===== src/rtl/ycc2rgb.sv =====
// ycc2rgb: inverse colour-space converter. It takes signed fixed-point Y/Cb/Cr
// pixels and produces packed 8-bit RGB. The pipeline is four register stages
// deep, accepts one pixel per clock and has no backpressure. A pixel counter
// pulses oDone with the last pixel of each frame.
//
// Ports
//   clk     in   1   clock, rising edge
//   reset   in   1   synchronous, active-high
//   iValid  in   1   iY/iCb/iCr hold a pixel this cycle
//   iY      in   18  signed, 9 int / 9 frac
//   iCb     in   18  signed, 9 int / 9 frac, zero-centred
//   iCr     in   18  signed, 9 int / 9 frac, zero-centred
//   oData   out  24  {R,G,B}, 8 bits each, unsigned
//   oValid  out  1   oData holds a pixel this cycle
//   oDone   out  1   one-cycle pulse with the last pixel of a frame
module ycc2rgb #(
  parameter int WIDTH  = 640,
  parameter int HEIGHT = 480,
  // Row-major {R;G;B} x {Y,Cb,Cr}, 16 fractional bits. The first entry is the MSB slice.
  parameter logic [9*18-1:0] COEF = {
    18'sd65536,  18'sd0,      18'sd91881,
    18'sd65536, -18'sd22554, -18'sd46802,
    18'sd65536,  18'sd116130, 18'sd0
  }
) (
  input  logic               clk,
  input  logic               reset,
  input  logic               iValid,
  input  logic signed [17:0] iY,
  input  logic signed [17:0] iCb,
  input  logic signed [17:0] iCr,
  output logic [23:0]        oData,
  output logic               oValid,
  output logic               oDone
);

  localparam int FRAME_PIXELS = WIDTH * HEIGHT;
  localparam int CNT_W        = $clog2(FRAME_PIXELS + 1);
  localparam logic [CNT_W-1:0] LAST_PIX = CNT_W'(FRAME_PIXELS - 1);

  // Coefficient k = row*3 + col. Entry 0 sits in the top slice of COEF.
  function automatic logic signed [17:0] coef(input int k);
    return COEF[(8 - k) * 18 +: 18];
  endfunction

  // Data path registers. These have no reset because the valid bits alone
  // decide what is emitted.
  logic signed [17:0] pix_d  [3];
  logic signed [17:0] pix_q  [3];
  logic signed [35:0] prod_d [9];
  logic signed [35:0] prod_q [9];
  logic signed [37:0] sum_d  [3];
  logic signed [37:0] sum_q  [3];

  // Control registers. These are reset.
  logic             v1_q, v2_q, v3_q;
  logic [23:0]      out_data_d, out_data_q;
  logic             out_valid_d, out_valid_q;
  logic             out_done_d, out_done_q;
  logic [CNT_W-1:0] cnt_d, cnt_q;

  // S1: capture the pixel only when it is valid. This keeps don't-care or X
  // data on idle cycles out of the arithmetic.
  always_comb begin
    for (int k = 0; k < 3; k++) pix_d[k] = pix_q[k];
    if (iValid) begin
      pix_d[0] = iY;
      pix_d[1] = iCb;
      pix_d[2] = iCr;
    end
  end

  // S2: nine full-precision signed products (25 fractional bits).
  always_comb begin
    for (int k = 0; k < 9; k++) begin
      prod_d[k] = 36'(pix_q[k % 3]) * 36'(coef(k));
    end
  end

  // S3: one row sum per output channel, widened so that three terms cannot overflow.
  always_comb begin
    for (int r = 0; r < 3; r++) begin
      sum_d[r] = 38'(prod_q[3*r]) + 38'(prod_q[3*r + 1]) + 38'(prod_q[3*r + 2]);
    end
  end

  // S4: round half up, drop the 25 fractional bits, then saturate to 0..255.
  // oData holds its value through bubbles.
  always_comb begin
    logic signed [37:0] s;
    logic signed [37:0] sh;
    logic [7:0]         chan;
    s          = '0;
    sh         = '0;
    chan       = '0;
    out_data_d = out_data_q;
    if (v3_q) begin
      for (int r = 0; r < 3; r++) begin
        s  = sum_q[r] + 38'sd16777216;
        sh = s >>> 25;
        if (sh < 0)              chan = 8'd0;
        else if (sh > 38'sd255)  chan = 8'd255;
        else                     chan = sh[7:0];
        out_data_d[23 - 8*r -: 8] = chan;
      end
    end
  end

  // Frame pixel counter. It wraps on the last pixel so that the next frame
  // can follow without a gap.
  always_comb begin
    out_valid_d = v3_q;
    out_done_d  = 1'b0;
    cnt_d       = cnt_q;
    if (v3_q) begin
      if (cnt_q == LAST_PIX) begin
        out_done_d = 1'b1;
        cnt_d      = '0;
      end else begin
        cnt_d = cnt_q + 1'b1;
      end
    end
  end

  always_ff @(posedge clk) begin
    pix_q  <= pix_d;
    prod_q <= prod_d;
    sum_q  <= sum_d;
  end

  // Clearing every valid bit discards in-flight pixels on reset.
  always_ff @(posedge clk) begin
    if (reset) begin
      v1_q        <= 1'b0;
      v2_q        <= 1'b0;
      v3_q        <= 1'b0;
      out_data_q  <= '0;
      out_valid_q <= 1'b0;
      out_done_q  <= 1'b0;
      cnt_q       <= '0;
    end else begin
      v1_q        <= iValid;
      v2_q        <= v1_q;
      v3_q        <= v2_q;
      out_data_q  <= out_data_d;
      out_valid_q <= out_valid_d;
      out_done_q  <= out_done_d;
      cnt_q       <= cnt_d;
    end
  end

  assign oData  = out_data_q;
  assign oValid = out_valid_q;
  assign oDone  = out_done_q;

endmodule


===== config.mk =====
export PLATFORM = asap7
export DESIGN_NAME = ycc2rgb
export DESIGN_NICKNAME = d
export VERILOG_FILES = /design/src/rtl/ycc2rgb.sv
export SDC_FILE = /design/constraint.sdc
export NUM_CORES = 2
export LEC_CHECK = 0
export BUFFER_PORTS_ARGS = -buffer_cell BUFx2_ASAP7_75t_R
export CAP_MARGIN = 15
export CORE_MARGIN = 0.5
export CORE_UTILIZATION = 60
export CORNER = BC
export DETAILED_ROUTE_END_ITERATION = 16
export PLACE_DENSITY = 0.88
export SYNTH_ARGS = -nofsm -noshare
export SYNTH_HDL_FRONTEND = slang
export SYNTH_SLANG_ARGS = --single-unit

===== constraint.sdc =====
# times in ps, capacitances in fF
create_clock -name clk -period 861 [get_ports clk]
set_input_delay 43.05 -clock clk [delete_from_list [all_inputs] [get_ports clk]]
set_output_delay 43.05 -clock clk [all_outputs]
set_load 1 [all_outputs]

# [Yosys cells after proc, flatten, opt, wreduce, memory -nomap -nowiden]
# Index checks and enable logic that the tools add are counted.
[classes] bitwise=1 n_eq_ne=1 n_mul=4 reduce_logical=1 n_addsub=8 order_cmp=6 n_mux=8
[ops] op="$add A37 B26 Y38 const B" count=2
[ops] op="$add A34 B36 Y37" count=2
[ops] op="$mux W8" count=6
[ops] op="$gt A13 B9 Y1 const B" count=3
[ops] op="$lt A13 B1 Y1 const B" count=3
[ops] op="$add A38 B26 Y38 const B" count=1
[ops] op="$add A35 B35 Y36" count=1
[ops] op="$mul A18 B18 Y36 const B" count=1
[ops] op="$add A34 B34 Y35" count=1
[ops] op="$mul A18 B17 Y35 const B" count=1
[ops] op="$mul A18 B16 Y34 const B" count=1
[ops] op="$mul A18 B15 Y33 const B" count=1
[ops] op="$add A19 B1 Y19 const B" count=1
[ops] op="$eq A19 B19 Y1 const B" count=1
[ops] op="$mux W19" count=1
[ops] op="$reduce_or A2 Y1" count=1
[ops] op="$mux W1" count=1
[ops] op="$not A1 Y1" count=1
[word_totals] ff_bits=370 in_bits=57 out_inout_bits=26 elab_cells=47

# [Logic depth before layout (Yosys ltp)]
[depth] ltp_word=4 ltp_mapped=26 ltp_nobuf=24

# [Worst setup path before layout]
# OpenSTA, ideal clock, no wires.
[synth_path] path_type="register to register" start="register pix_q[21] (netlist name)" end="register prod_q[68] (netlist name)" t_arrival_ps=642.4 stages_incl_launch_ff=23 setup_time_ps=15.1 path_buffers=4 synth_period_minus_slack_ps=657.5 path_slack_ps=203.5 required_time_ps=845.9 cell_sequence="DFFHQNx1 -> BUFx3 -> BUFx2 -> BUFx2 -> BUFx2 -> XNOR2x2 -> FAx1 -> INVx1 -> FAx1 -> FAx1 -> FAx1 -> MAJx2 -> MAJx2 -> MAJx2 -> INVx1 -> AO21x2 -> AO21x1 -> OA211x2 -> OA211x2 -> OR3x1 -> MAJx2 -> AO32x1 -> XOR2x2"
[synth_lines] item="start: declaration" line_no="49" source="logic signed [17:0] pix_q [3];"
[synth_lines] item="start signal: assignment" line_no="126" source="pix_q <= pix_d;"
[synth_lines] item="end signal: assignment" line_no="127" source="prod_q <= prod_d;"
[synth_lines] item="end: declaration" line_no="51" source="logic signed [35:0] prod_q [9];"

==> results_dict.tcl <==
set metrics [dict create \
    synth_area_per_cell_um2 0.123 \
    grt_first_pass_wirelength_mm 14.8 \
    worstPathCellList "INVx1 > AND2x2 > FAx1 > INVx1 > FAx1 > INVx1 > FAx1 > FAx1 > FAx1 > XOR2x2 > NAND2x1 > OR3x1 > AND2x2 > OA31x2 > AO221x1 > AND3x1 > MAJx2 > MAJx2 > OA21x2 > MAJx2 > AND2x2" \
    endpoint "prod_q[176]$_DFF_P_" \
    drive_gt1_share_pct 41.3 \
    io_pins 83 \
    status "finished clean" \
    viasPerCell 7.54 \
    rr_worst_depth 21 \
    hold_viol 0 \
    coreArea_um2 805 \
    grt_setup_unrepaired "no" \
    rows 105 \
    m3_usage_pct 28.0 \
    ys.flop_type "DFFHQNx1" \
    cts_root_buf "BUFx8" \
    cp_max_fo 15 \
    worstMarginPinSlew_ps 192 \
    die_w_um 29.5 \
    r2r-start "pix_q[24]$_DFFE_PP_" \
    clk_pin_slew_ps 15 \
    netlist_instances 3969 \
    num_vias 32500 \
    yosysSeqAreaShare_pct 15.6 \
    clock_skew_ps 6.64 \
    max_freq_mhz 1360 \
    reg2reg_setup_slack_ps 127 \
    clock-sinks 261 \
    htreeDepth 1 \
    ys_types 48 \
    cts_tree "done" \
    setup_violations 0 \
    gp_congestion 0.657 \
    ys_seq_elements 261 \
    fin_crit_sh_pct 85.2 \
    worst_path_max_delay_cell "DFFHQNx1" \
    use_m2_pct 29.9 \
    crit_top_cell "FAx1" \
    grt_usage_pct 13.0 \
    n_antenna_cell 0 \
    crit_arrival_ps 796 \
    drtAntennaViolNets 0 \
    hold_path_depth 4 \
    yosys_warnings 1 \
    grt_max_degree 65 \
    cpPeakStageDelay_ps 85 \
    cp-start-kind "register" \
    die_h_um 29.5 \
    routedWlPerCell_um 2.15 \
    cts_buffers 18 \
    synthesis.area_um2 487 \
    worstPathRequired_ps 923 \
    hpwl_mm 7.59 \
    async_reset_ff_share_pct 0 \
    tns_ps 0 \
    clk_latency_ps 70 \
    areaGrowthSynthToFinish_pct 4.11 \
    crit_start "pix_q[24]$_DFFE_PP_" \
    critPathTopFamily "adder cells" \
    synthesis.nets 4401 \
    hold_path.class "in2reg" \
    die_area_um2 869 \
    cts_resized 0 \
    drt-pass1-iter-count 4 \
    endpoint_kind "register" \
    maxCapViolations 0 \
    ctsHoldBuffers 108 \
    grtUsagem4_pct 3.17 \
    wl_mm 9.27 \
    worstSetupPathType "reg2reg" \
    drc 0 \
    slew_headroom_pct 40.0 \
    initial_utilization_pct 60.4 \
    drv_slew 0 \
    top_usage_layer "M2" \
    fin_crit_ps 734 \
    cp.depth 21 \
    drt_iter0_markers 677 \
    path_buf_inv 3 \
    finalNetCount 4465 \
    grt_pass1_vias 30000 \
    cts_setup_buffers 0 \
    portBuffers 82 \
    grt_overflow 0 \
    r2r-end "prod_q[176]$_DFF_P_" \
    cts.path.max_buffers 3 \
]
-- how the worst min path moves through the flow --
stage	start	to
3_5_place_dp	v2_q$_SDFF_PP0_	out_valid_d$_SDFF_PP0_
2_1_floorplan	pix_q[48]$_DFFE_PP_	prod_q[100]$_DFF_P_
4_1_cts	iCr[6]	pix_q[6]$_DFFE_PP_
3_3_place_gp	v2_q$_SDFF_PP0_	out_valid_d$_SDFF_PP0_
6_report	iCr[6]	pix_q[6]$_DFFE_PP_
5_1_grt	iCr[6]	pix_q[6]$_DFFE_PP_
-- Yosys cell counts (28+ instances only) --
cell | n | area, um2
INVx1 | 655 | 28.6
XNOR2x2 | 420 | 67.4
FAx1 | 375 | 76.5
DFFHQNx1 | 261 | 76.1
NOR2x1 | 227 | 19.9
XOR2x2 | 227 | 36.4
AO21x1 | 206 | 18.0
AND2x2 | 181 | 15.8
BUFx2 | 177 | 12.9
OA21x2 | 171 | 17.5
MAJx2 | 168 | 22.0
NAND2x1 | 168 | 14.7
OR3x1 | 146 | 12.8
OR2x2 | 132 | 11.5
AND3x1 | 82 | 7.17
OAI21x1 | 67 | 7.81
OA211x2 | 60 | 7.00
AOI21x1 | 30 | 3.50
OR4x1 | 30 | 3.06
AO221x1 | 28 | 4.08
-- cells by family after synthesis --
| group | Yosys count | synth area share [%] |
|---|---|---|
| buffers and inverters | 844 | 8.76 |
| and+or+nand+nor | 1008 | 18.6 |
| DFF | 261 | 15.6 |
| xor gates and xnor gates | 652 | 21.5 |
| adders and majority gates | 543 | 20.3 |
| AOI/OAI and AO/OA | 661 | 15.2 |
-- final cells by class --
type | count | area [um2]
clock buffers | 25 | 7.03
repair buffers | 229 | 17.4
well taps | 263 | 7.67
fillers | 3701 | 298
multi-input cells | 2864 | 368
flip-flops and latches | 261 | 76.1
inverters | 659 | 28.9
clock inverters | 6 | 1.65
-- cells in the final DEF (no fill, tap or decap), types with 4 or more instances in the layout --
cell type    n
XOR2x2     227
AO211x2     10
OA21x2     171
XNOR2x1      4
NOR3x1      11
AO21x1     206
AND2x2     181
AO31x2       4
OA222x2      4
OR5x1        4
OA22x2      14
AO32x1      10
NAND2x1    168
INVx1      655
AND3x1      82
AOI21x1     30
INVx2        4
BUFx3       38
OA31x2       8
XNOR2x2    420
OR2x2      132
MAJx2      168
AOI22x1     12
AO221x1     28
OAI21x1     67
NOR2x1     227
FAx1       375
OAI22x1      9
OA211x2     60
BUFx16f     16
OR3x1      146
AND4x1      11
DFFHQNx1   259
BUFx2      191
AO22x1      14
AOI211x1     9
NAND3x1     11
OR4x1       30
-- per-stage QoR --
stage                     setup slack [ps]  cell area (um2)  hold slack, ps  utilization [%]  std cells
after CTS                              135              507            3.73             62.9       4307
after global routing                   111              507            4.66             62.9       4307
after floorplan                        204              487            32.7                -       3969
after global placement                 149              490            33.0             60.9       4168
after detailed placement               133              490            33.1             60.9       4168
final                                  127              507            8.44             62.9       4307
-- worst min-delay path, stage by stage --
cell    delay [ps]
BUFx2           10
BUFx2           12
BUFx2           12
AO21x1          13
-- per-layer routing --
metal	up-vias	wire length [um]
M7	-	0
M6	0	0
M5	0	194
M4	171	1240
M3	2340	4840
M2	18100	3000
M1	11900	-
-- state kept, by name (all words and copies together), names as in the netlist --
register / flops
cnt_q: 19
oData: 24
oDone: 1
oValid: 1
out_valid_d: 1
pix_q: 54
prod_q: 121
sum_q: 38
v1_q: 1
v2_q: 1
Power is not shown: default switching activity piles up to over one toggle a cycle in this logic, so the estimate is an artifact.
